File: src/rtl/keypad_pkg.sv
// Shared definitions for the keypad emulator: key codes, FSM state type and
// the key-code to matrix-coordinate lookup.
package keypad_pkg;

  localparam logic [3:0] KEY_0    = 4'h0;
  localparam logic [3:0] KEY_1    = 4'h1;
  localparam logic [3:0] KEY_2    = 4'h2;
  localparam logic [3:0] KEY_3    = 4'h3;
  localparam logic [3:0] KEY_4    = 4'h4;
  localparam logic [3:0] KEY_5    = 4'h5;
  localparam logic [3:0] KEY_6    = 4'h6;
  localparam logic [3:0] KEY_7    = 4'h7;
  localparam logic [3:0] KEY_8    = 4'h8;
  localparam logic [3:0] KEY_9    = 4'h9;
  localparam logic [3:0] KEY_STAR = 4'hA;
  localparam logic [3:0] KEY_HASH = 4'hB;

  typedef enum logic [1:0] {
    ST_IDLE    = 2'd0,
    ST_PRESS   = 2'd1,
    ST_RELEASE = 2'd2
  } state_e;

  // row: bit3 = top row; col: bit2 = left column; valid=0 for codes C-F
  typedef struct packed {
    logic       valid;
    logic [3:0] row;
    logic [2:0] col;
  } coord_t;

  function automatic coord_t key_to_coord(input logic [3:0] code);
    coord_t c;
    c = '0;
    c.valid = 1'b1;
    case (code)
      KEY_1:    begin c.row = 4'b1000; c.col = 3'b100; end
      KEY_2:    begin c.row = 4'b1000; c.col = 3'b010; end
      KEY_3:    begin c.row = 4'b1000; c.col = 3'b001; end
      KEY_4:    begin c.row = 4'b0100; c.col = 3'b100; end
      KEY_5:    begin c.row = 4'b0100; c.col = 3'b010; end
      KEY_6:    begin c.row = 4'b0100; c.col = 3'b001; end
      KEY_7:    begin c.row = 4'b0010; c.col = 3'b100; end
      KEY_8:    begin c.row = 4'b0010; c.col = 3'b010; end
      KEY_9:    begin c.row = 4'b0010; c.col = 3'b001; end
      KEY_STAR: begin c.row = 4'b0001; c.col = 3'b100; end
      KEY_0:    begin c.row = 4'b0001; c.col = 3'b010; end
      KEY_HASH: begin c.row = 4'b0001; c.col = 3'b001; end
      default:  c = '0;
    endcase
    return c;
  endfunction

endpackage

File: src/rtl/keypad_emu_fifo.sv
// Small synchronous FIFO for queued key codes. Show-ahead: dout is the head
// entry whenever empty is low. Full/empty come from an occupancy counter, so
// a push and a pop in the same cycle while full leaves the count unchanged.
module keypad_emu_fifo #(
  parameter int DEPTH = 4
) (
  input  logic       clk,
  input  logic       rstn,
  input  logic       push,
  input  logic [3:0] din,
  input  logic       pop,
  output logic [3:0] dout,
  output logic       full,
  output logic       empty
);

  localparam int AW = (DEPTH > 1) ? $clog2(DEPTH) : 1;
  localparam int CW = $clog2(DEPTH + 1);

  logic [3:0]    mem_q [DEPTH];
  logic [AW-1:0] wr_ptr_q, rd_ptr_q;
  logic [CW-1:0] count_q;
  logic          do_push, do_pop;

  assign full    = (count_q == CW'(DEPTH));
  assign empty   = (count_q == '0);
  assign do_pop  = pop & ~empty;
  assign do_push = push & (~full | do_pop);
  assign dout    = mem_q[rd_ptr_q];

  // Storage array; entries need no reset because count gates visibility.
  always_ff @(posedge clk) begin
    if (do_push) mem_q[wr_ptr_q] <= din;
  end

  // Pointers and occupancy.
  always_ff @(posedge clk or negedge rstn) begin
    if (!rstn) begin
      wr_ptr_q <= '0;
      rd_ptr_q <= '0;
      count_q  <= '0;
    end else begin
      if (do_push) wr_ptr_q <= (wr_ptr_q == AW'(DEPTH - 1)) ? '0 : wr_ptr_q + 1'b1;
      if (do_pop)  rd_ptr_q <= (rd_ptr_q == AW'(DEPTH - 1)) ? '0 : rd_ptr_q + 1'b1;
      case ({do_push, do_pop})
        2'b10:   count_q <= count_q + 1'b1;
        2'b01:   count_q <= count_q - 1'b1;
        default: count_q <= count_q;
      endcase
    end
  end

endmodule

File: src/rtl/keypad_emulator.sv
// Passive 4x3 matrix keypad model. Key codes arrive on a handshake, each is
// pressed for PRESS_CYCLES and then force-released for RELEASE_CYCLES.
// Optional key queue: define KEYPAD_EMU_FIFO_EN to buffer FIFO_DEPTH codes.
//
// Handshake: a code transfers on a rising clk edge where key_valid and
// key_ready are both high; key_valid may be held while key_ready is low and
// key_code must then stay stable until the transfer.
module keypad_emulator
  import keypad_pkg::*;
#(
  parameter int PRESS_CYCLES   = 300,
  parameter int RELEASE_CYCLES = 300,
  parameter int FIFO_DEPTH     = 4
) (
  input  logic       clk,
  input  logic       rstn,
  input  logic       key_valid,
  output logic       key_ready,
  input  logic [3:0] key_code,
  input  logic [3:0] keyboard_rows,
  output logic [2:0] keyboard_cols,
  output logic       busy,
  output logic       done,
  output logic       bad_code,
  output state_e     dbg_state
);

  localparam int MAXC = (PRESS_CYCLES > RELEASE_CYCLES) ? PRESS_CYCLES : RELEASE_CYCLES;
  localparam int CW   = $clog2(MAXC + 1);
  localparam logic [CW-1:0] PRESS_LAST   = CW'(PRESS_CYCLES - 1);
  localparam logic [CW-1:0] RELEASE_LAST = CW'(RELEASE_CYCLES - 1);

  state_e        state_q, state_d;
  logic [CW-1:0] cnt_q, cnt_d;
  logic [3:0]    row_mask_q, row_mask_d;
  logic [2:0]    col_mask_q, col_mask_d;
  logic          bad_q, bad_d;
  logic          done_d;
  logic          code_avail;
  logic [3:0]    code_data;
  coord_t        coord;

`ifdef KEYPAD_EMU_FIFO_EN
  logic       fifo_full, fifo_empty, fifo_pop;
  logic [3:0] fifo_dout;

  // A queued code is taken whenever the FSM is idle; a full queue can still
  // accept in the cycle it pops.
  assign fifo_pop   = (state_q == ST_IDLE) & ~fifo_empty;
  assign key_ready  = ~fifo_full | fifo_pop;
  assign code_avail = fifo_pop;
  assign code_data  = fifo_dout;

  keypad_emu_fifo #(.DEPTH(FIFO_DEPTH)) u_fifo (
    .clk   (clk),
    .rstn  (rstn),
    .push  (key_valid & key_ready),
    .din   (key_code),
    .pop   (fifo_pop),
    .dout  (fifo_dout),
    .full  (fifo_full),
    .empty (fifo_empty)
  );
`else
  // Direct transfer: the latched masks are the single holding slot, so a new
  // code is only taken while idle.
  assign key_ready  = (state_q == ST_IDLE);
  assign code_avail = key_valid;
  assign code_data  = key_code;
`endif

  assign coord = key_to_coord(code_data);

  // Next-state, counter and mask logic for IDLE -> PRESS -> RELEASE.
  always_comb begin
    state_d    = state_q;
    cnt_d      = cnt_q;
    row_mask_d = row_mask_q;
    col_mask_d = col_mask_q;
    bad_d      = 1'b0;
    done_d     = 1'b0;
    case (state_q)
      ST_IDLE: begin
        if (code_avail) begin
          if (coord.valid) begin
            row_mask_d = coord.row;
            col_mask_d = coord.col;
            cnt_d      = PRESS_LAST;
            state_d    = ST_PRESS;
          end else begin
            bad_d = 1'b1;
          end
        end
      end
      ST_PRESS: begin
        if (cnt_q == '0) begin
          row_mask_d = '0;
          col_mask_d = '0;
          cnt_d      = RELEASE_LAST;
          state_d    = ST_RELEASE;
        end else begin
          cnt_d = cnt_q - 1'b1;
        end
      end
      ST_RELEASE: begin
        if (cnt_q == '0) begin
          done_d  = 1'b1;
          state_d = ST_IDLE;
        end else begin
          cnt_d = cnt_q - 1'b1;
        end
      end
      default: begin
        row_mask_d = '0;
        col_mask_d = '0;
        state_d    = ST_IDLE;
      end
    endcase
  end

  // State register; reset clears the masks so the switch opens immediately.
  always_ff @(posedge clk or negedge rstn) begin
    if (!rstn) begin
      state_q    <= ST_IDLE;
      cnt_q      <= '0;
      row_mask_q <= '0;
      col_mask_q <= '0;
      bad_q      <= 1'b0;
    end else begin
      state_q    <= state_d;
      cnt_q      <= cnt_d;
      row_mask_q <= row_mask_d;
      col_mask_q <= col_mask_d;
      bad_q      <= bad_d;
    end
  end

  // Column return behaves like a closed switch: zero latency from the rows.
  assign keyboard_cols = ((keyboard_rows & row_mask_q) != 4'b0000) ? col_mask_q : 3'b000;
  assign busy          = (state_q != ST_IDLE);
  assign done          = done_d;
  assign bad_code      = bad_q;
  assign dbg_state     = state_q;

endmodule
File: config.mk
export PLATFORM = ihp-sg13g2
export DESIGN_NAME = keypad_emulator
export DESIGN_NICKNAME = d
export VERILOG_FILES = /design/src/rtl/keypad_pkg.sv /design/src/rtl/keypad_emu_fifo.sv /design/src/rtl/keypad_emulator.sv
export SDC_FILE = /design/constraint.sdc
export NUM_CORES = 1
export LEC_CHECK = 0
export BUFFER_PORTS_ARGS = -buffer_cell sg13g2_buf_4
export CAP_MARGIN = 20
export CORE_ASPECT_RATIO = 0.75
export CORE_UTILIZATION = 41
export CTS_BUF_LIST = sg13g2_buf_4
export CTS_CLUSTER_DIAMETER = 60
export DETAILED_ROUTE_END_ITERATION = 10
export PLACE_DENSITY = 0.67
export SYNTH_ARGS = -nofsm -noshare
export SYNTH_HDL_FRONTEND = slang
export SYNTH_SLANG_ARGS = --single-unit
File: constraint.sdc
create_clock -name clk -period 1.64 [get_ports clk]
set_clock_uncertainty 0.15 [all_clocks]
set_input_delay 0.246 -clock clk [delete_from_list [all_inputs] [get_ports clk]]
set_output_delay 0.246 -clock clk [all_outputs]
set_load 0.005 [all_outputs]
# After elaboration in Yosys (flattened, before gate mapping)
# Cells that the tools add are included.
# classes
addsub	1
mul	0
div	0
n_lt_le_gt_ge	0
n_eq_ne	18
shift	0
mux	26
bitwise	2
reduce_logical	10
# ops
operator	n
7-bit case mux with 12 select lines	1
9-bit 2-to-1 mux	4
9-bit case mux with 3 select lines	1
4-bit by 3-bit equality test with 1-bit output (second input constant)	4
4-bit equality test (second input constant)	4
3-bit 2-to-1 mux	4
4-bit 2-to-1 mux	3
4-bit case mux with 3 select lines	1
4-bit AND reduction	3
12-bit OR reduction	1
9-bit logical NOT	1
3-bit case mux with 3 select lines	1
9-bit by 1-bit subtractor with 9-bit output (second input constant)	1
4-bit by 2-bit equality test with 1-bit output (second input constant)	2
2-bit 2-to-1 mux	4
2-bit != test (second input constant)	4
1-bit 2-to-1 mux	6
2-bit case mux with 3 select lines	1
4-bit AND	1
4-bit by 1-bit equality test with 1-bit output (second input constant)	1
4-bit logical NOT	1
4-bit nonzero test	1
3-bit nonzero test	1
2-bit by 1-bit equality test with 1-bit output (second input constant)	1
other kinds (5)	5
# word_totals
reg_bits	19
latchBits	0
ram_bits	0
mem_bits_ro	0
inputBits	11
output_inout_bits	9
wordCells	62
n_memories	0

# Logic depth before layout (Yosys ltp)
# Gate-level depths: netlist (run 1).
# depth
depth_word	6
mapped_depth	8
depth_no_buf	5

# Worst setup path before layout (run 1)
# OpenSTA, ideal clock, no wires.
# synth_path
path_kind	register to register
start	reg cnt_q[3]
end	reg cnt_q[6]
setup_time_ns	0.117
arrival_ns	0.955
t_required_ns	1.373
path_slack_ns	0.418
path_stages_with_launch	6
n_path_buf	1
synth_period_minus_slack_ns	1.222
path_cell_list	dfrbpq_1 > nor4_2 > and4_1 > or3_1 > buf_4 > a21o_1
# synth_between
elab_chain_len	3
# synth_lines
item	line_no	rtl
start, declared	keypad_emulator.sv:34	logic [CW-1:0] cnt_q, cnt_d;
start signal, assigned	keypad_emulator.sv:131	cnt_q <= cnt_d;
9-bit by 1-bit subtractor with 9-bit output or 9-bit logical NOT (tied branches)	--	
9-bit 2-to-1 mux (tied with other cells)	keypad_emulator.sv:106	if (cnt_q == '0) begin
9-bit case mux with 3 select lines or 4-bit AND reduction (tied branches)	--	
# Several ways; a longest one is shown, not always the timed one. The select of a mux whose other input is x is not followed.
# A chain may end at the register's enable or synchronous reset.

# Worst setup path after layout (run 1)
# layout_path
start	reg cnt_q[4]
end	out done
# layout_between
elab_chain_len	3
# layout_lines
item	line_no	rtl
9-bit logical NOT	keypad_emulator.sv:106	
1-bit 2-to-1 mux	keypad_emulator.sv:106	
1-bit 2-to-1 mux	keypad_emulator.sv:82	case (state_q)
end, declared	keypad_emulator.sv:23	output logic done,
# Every way passes these cells.

==> flow_metrics.py, run 1 <==
metrics = {
    "power": {
        "power_density_mw_per_mm2": 334,
        "p_sw_mw": 0.128,
        "switching_share_pct": 14.7,
        "peakVddDrop_mv": 2.18,
        "intPower_mw": 0.738,
        "power.leakage_nw": 167,
        "seqPwrFrac_pct": 69.9,
        "combinationalPowerShare_pct": 4.6,
        "power_mw": 0.866,
        "pwr-share-clk_pct": 25.5,
    },
    "timing": {
        "drv_fanout": 0,
        "setup_violations": 0,
        "timing.final.crit_period_ps": 1550,
        "fmax_mhz": 646,
        "fin_crit_sh_pct": 94.4,
        "relSlewSlack_pct": 88.4,
        "tightest_slew_ps": 291,
        "hold_violations": 0,
        "tns_ps": 0,
        "rsz0062_at_grt": "no",
        "slew_viol_final": 0,
    },
    "synthesis": {
        "syn_nets": 160,
        "synth_flop_cell": "dfrbpq_1",
        "ys_seq_area_share_pct": 42.4,
        "ys_warn_count": 1,
        "syn-instance-count": 149,
        "synth-seq-cells": 19,
        "netlist_area_mm2": 0.00220,
        "synthTopCellsByArea": "dfrbpq_1, nand4_1, o21ai_1",
        "yosysTopAreaCell": "dfrbpq_1",
        "netlist-cell-type-count": 28,
        "synth_common_cells": "dfrbpq_1, o21ai_1, nand2_1, nand3_1",
        "syn_avg_cell_area_um2": 14.7,
        "synth_top_area_share_pct": 42.4,
        "synth_most_common_cell": "dfrbpq_1",
    },
    "global_route": {
        "grt_max_degree": 9,
        "antenna_found_initial": 0,
        "grt_first_pass_wirelength_um": 6940,
        "overflow": 0,
        "grt_pass1_vias": 1155,
        "track_usage_pct": 5.41,
    },
    "clock_network": {
        "clock_latency_ps": 190,
        "postCtsHoldBufs": 0,
        "postCtsSetupRepairBufs": 0,
        "clock_sinks": 19,
        "cts_tree": "done",
        "root_buffer": "buf_4",
        "cts_inserted_buffers": 5,
        "h-tree-depth": 2,
        "clk_pin_slew_ps": 40,
        "cts_max_path_buffers": 2,
        "post_cts_resized": 0,
    },
    "critical_path": {
        "startpoint_type": "register",
        "cp_top_family": "simple AND/OR/NAND/NOR gates",
        "slowest_stage": "nor4_2",
        "cp_data_required_time_ps": 1240,
        "cp_max_fo": 7,
        "crit_type": "register to output pin",
        "crit_path_end_kind": "output pin",
        "arrival_ps": 1150,
        "cp_num_buf_inv": 1,
        "max_stage_delay_ps": 300,
        "crit_chain": "nor4_2, nand3_1, nor2b_1, buf_4",
    },
    "floorplanning": {
        "nWellTaps": 0,
        "start_util_pct": 43.2,
        "die-height_um": 98.4,
        "fp.coreArea_mm2": 0.00508,
        "die_w_um": 119,
        "core.rowCount": 16,
        "die_area_mm2": 0.0118,
        "ios": 20,
    },
    "final_layout": {
        "final_core_util_pct": 51.0,
        "synthToLayoutAreaGrowth_pct": 17.9,
        "nets": 194,
        "diodes": 0,
        "drive_above_1_share_pct": 14.3,
    },
    "drt": {
        "wirelength_metal2_um": 2030,
        "vias": 1146,
        "viasPerCell": 6.30,
        "route.detailed.drc": 0,
        "routedWlPerCell_um": 22.5,
        "wl_um": 4090,
        "ant_nets": 0,
        "drt_iter0_drc": 48,
        "wl_metal4_um": 103,
        "route.metal3.wl_um": 1960,
        "firstDrtPassIters": 4,
    },
    "placed_design": {
        "port_buffers": 19,
        "dp_hpwl_um": 3290,
        "place_congestion": 0.494,
    },
    "worst_hold_path": {
        "hp-class": "input pin to async pin",
    },
    "flow_run": {
        "maxCapViolations": 0,
    },
    "status": {
        "status": "finished clean",
    },
}
==> flip-flops by register name, summed over array words and instances, names as in the netlist <==
register,cells
col_mask_q,3
cnt_q,9
dbg_state,2
row_mask_q,4
bad_code,1
==> worst register-to-register path: stages (launching register included) <==
cell	delay, ps
dfrbpq_1	230
nor4_2	300
nand3_1	220
buf_1	190
nand4_1	80
nand3_1	90
==> final timing paths <==
check	depth (start not counted)	from	slack, ps	endpoint
min	1	rstn	100	cnt_q[2]
min in group clk	3	key_valid	120	bad_code
max in group asynchronous	2	rstn	950	row_mask_q[2]
max	4	cnt_q[4]	90	done
min reg2reg	2	cnt_q[2]	170	cnt_q[2]
max reg2reg	5	cnt_q[4]	270	row_mask_q[2]
==> cells by family (layout without fill, tap and decap cells) <==
kind of cell	after synthesis	after routing	synth area share (%)
compound gates	26	26	12.1
xor+xnor	3	3	1.98
buf+inv	16	49	5.29
flops	19	19	42.4
simple gates	85	85	38.3
==> cells in the final DEF, fill, tap and decap left out, types with 3 or more instances in the layout <==
cell      Yosys  final
buf_4         2     24
dfrbpq_1     19     19
buf_1         2     14
o21ai_1      12     12
inv_1        10     11
nand2_1      11     11
nand3_1      11     11
nand4_1      10     10
nand3b_1      8      8
and2_1        7      7
nor2_1        7      7
nor2b_1       7      7
nor3_1        7      7
a22oi_1       6      6
or2_1         5      5
a21oi_1       4      4
or3_1         3      3
nor4_1        3      3
==> layout make-up <==
class / count / area [um2]
sequential: 19 / 931
multi-input combinational: 114 / 1150
timing repair buffer: 33 / 377
fill: 304 / 2490
inverter: 10 / 54.4
clock buffer: 5 / 72.6
clock inverter: 1 / 5.44
==> power groups by stage <==
| stage | Combinational, mW | Clock (mW) | Sequential [mW] |
|---|---|---|---|
| finish | 0.0397 | 0.221 | 0.605 |
| global route | 0.0437 | 0.246 | 0.604 |
| CTS | 0.0396 | 0.225 | 0.605 |
| detailed placement | 0.0394 | 0 | 0.612 |
| global placement | 0.0377 | 0 | 0.612 |
| floorplan | 0.0113 | 0 | 0.613 |
==> metrics by stage <==
stage / area [um2] / std cells / worst slack (ps) / hold slack [ps]
global placement: 2510 / 176 / 337 / 157
floorplan: 2200 / 149 / 418 / 139
CTS: 2590 / 182 / 92.6 / 96.5
detailed placement: 2510 / 176 / 300 / 160
global route: 2590 / 182 / 9.70 / 89.4
finish: 2590 / 182 / 91.1 / 101
==> per-layer routing <==
layer / part of all wire (%) / global-route usage (%)
Metal5: 0 / 0
Metal4: 2.5 / 0
Metal3: 48 / 8.95
Metal2: 50 / 13.2
Power figures use the tool's default switching activity.
==> run 2: changes to the inputs <==
- CELL_PAD_IN_SITES_DETAIL_PLACEMENT: not set -> 2
- CELL_PAD_IN_SITES_GLOBAL_PLACEMENT: not set -> 2
- CORE_UTILIZATION: 41 -> 37
- PLACE_DENSITY: 0.67 -> 0.88
==> flow_metrics.py, run 2 (synthesized netlist as in run 1, its figures left out) <==
metrics = {
    "drt": {
        "vias": 1244,
        "ant_nets": 0,
        "viasPerCell": 6.72,
        "drt_iter0_drc": 53,
        "wl_um": 5500,
        "route.detailed.drc": 0,
        "firstDrtPassIters": 4,
        "routedWlPerCell_um": 29.7,
    },
    "final_layout": {
        "fillers": 395,
        "layout_common_cells": "buf_4, dfrbpq_1, buf_1",
        "stdcell_area_mm2": 0.00261,
        "final_cells": 185,
        "synthToLayoutAreaGrowth_pct": 18.9,
        "drive_above_1_share_pct": 14.1,
        "diodes": 0,
        "multiInputGateArea_mm2": 0.00115,
        "reg_top3": "cnt_q: 9 flops, row_mask_q: 4 flops, col_mask_q: 3 flops",
        "nets": 197,
        "top_register": "cnt_q",
        "register_area_um2": 931,
        "final_common_cell": "buf_4",
        "largest_reg_flops": 9,
    },
    "power": {
        "seqPwrFrac_pct": 69.9,
        "power_density_mw_per_mm2": 332,
        "peakVddDrop_mv": 3.94,
        "pwr-share-clk_pct": 25.3,
        "switching_share_pct": 14.7,
        "intPower_mw": 0.738,
        "p_sw_mw": 0.128,
        "power.leakage_nw": 198,
        "combinationalPowerShare_pct": 4.8,
    },
    "timing": {
        "fmax_mhz": 682,
        "timing.final.crit_period_ps": 1470,
        "hold_violations": 0,
        "drv_fanout": 0,
        "slew_viol_final": 0,
        "tns_ps": 0,
        "setup_violations": 0,
        "rsz0062_at_grt": "no",
        "relSlewSlack_pct": 86.6,
        "fin_crit_sh_pct": 89.4,
        "tightest_slew_ps": 336,
    },
    "status": {
        "status": "finished clean",
    },
    "floorplanning": {
        "nWellTaps": 0,
        "core.rowCount": 17,
        "die_w_um": 124,
        "ios": 20,
        "start_util_pct": 38.7,
        "fp.coreArea_mm2": 0.00568,
        "die-height_um": 102,
        "die_area_mm2": 0.0126,
    },
    "clock_network": {
        "cts_max_path_buffers": 2,
        "clk_pin_slew_ps": 40,
        "root_buffer": "buf_4",
        "cts_tree": "done",
        "clock_sinks": 19,
        "clock_latency_ps": 190,
        "h-tree-depth": 2,
        "cts_inserted_buffers": 5,
    },
    "critical_path": {
        "cp_num_buf_inv": 1,
        "cp_max_fo": 6,
        "arrival_ps": 1070,
        "startpoint_type": "register",
        "cp_top_family": "simple AND/OR/NAND/NOR gates",
        "cp_data_required_time_ps": 1240,
        "crit_chain": "nor4_2, nand3_1, nor2b_1, buf_4",
        "crit_type": "register to output pin",
        "max_stage_delay_ps": 230,
        "crit_path_end_kind": "output pin",
        "slowest_stage": "dfrbpq_1",
    },
    "global_route": {
        "track_usage_pct": 6.21,
        "grt_pass1_vias": 1322,
        "grt_first_pass_wirelength_um": 8800,
        "antenna_found_initial": 0,
        "grt_max_degree": 9,
        "overflow": 0,
    },
    "placed_design": {
        "place_congestion": 0.506,
        "dp_hpwl_um": 4340,
        "port_buffers": 19,
        "dpl.cell_count": 176,
        "placed_cell_area_mm2": 0.00251,
    },
    "flow_run": {
        "maxCapViolations": 0,
    },
    "worst_hold_path": {
        "hp-class": "input pin to register",
    },
}
-- run 2: changes by cell type in the layout (fill, tap and decap cells not counted), sizes merged --
cell / previous run / this run
buf: 38 / 41
-- run 2: power by group through the flow --
stage | registers, mW | logic, mW | clock network, mW
after floorplan | 0.613 | 0.0113 | 0
after global placement | 0.612 | 0.0385 | 0
after detailed placement | 0.612 | 0.0418 | 0
after CTS | 0.605 | 0.0416 | 0.224
after global routing | 0.604 | 0.0463 | 0.248
final | 0.605 | 0.0416 | 0.219
-- run 2: final timing paths --
path | startpoint | to | slack [ps] | depth (start not counted)
setup reg to reg | cnt_q[4] | cnt_q[6] | 260 | 5
setup / recovery | cnt_q[4] | done | 170 | 4
max in group asynchronous | rstn | dbg_state[0] | 950 | 2
hold / removal | key_valid | dbg_state[0] | 110 | 3
min in group asynchronous | rstn | cnt_q[1] | 120 | 1
hold reg to reg | cnt_q[2] | cnt_q[2] | 170 | 2
-- run 2: metal layers --
layer   routed length (um)  up-vias  global-route usage, %
Metal1                   -      630                      -
Metal2                3060      603                   16.4
Metal3                2400       11                   9.37
Metal4                  45        0                      0
Metal5                   0        -                      0
-- run 2: area by class of cell --
type,instances,share of cell area [%]
timing repair buffer,36,15.3
sequential,19,35.6
clock inverter,1,0.208
inverter,10,2.08
multi-input combinational,114,44.0
clock buffer,5,2.78
-- run 2: metrics by stage --
step	worst slack, ps	utilization, %	power (mW)	hold WS, ps
floorplan	418	-	0.624	139
global placement	347	44.2	0.651	161
CTS	60.1	45.6	0.870	107
finish	173	46.0	0.866	108
global route	102	46.0	0.898	109
detailed placement	264	44.2	0.654	170
-- run 2: timing repair --
item                                    in CTS  in global routing
gates resized for setup                      0                  0
endpoints found under the setup margin       0                  1
setup buffers                                0                  3
hold buffers                                 0                  0
-- run 2: tightest hold or removal path: stages --
cell      delay [ps]
buf_4             70
nand3b_1          40
a21oi_1           60
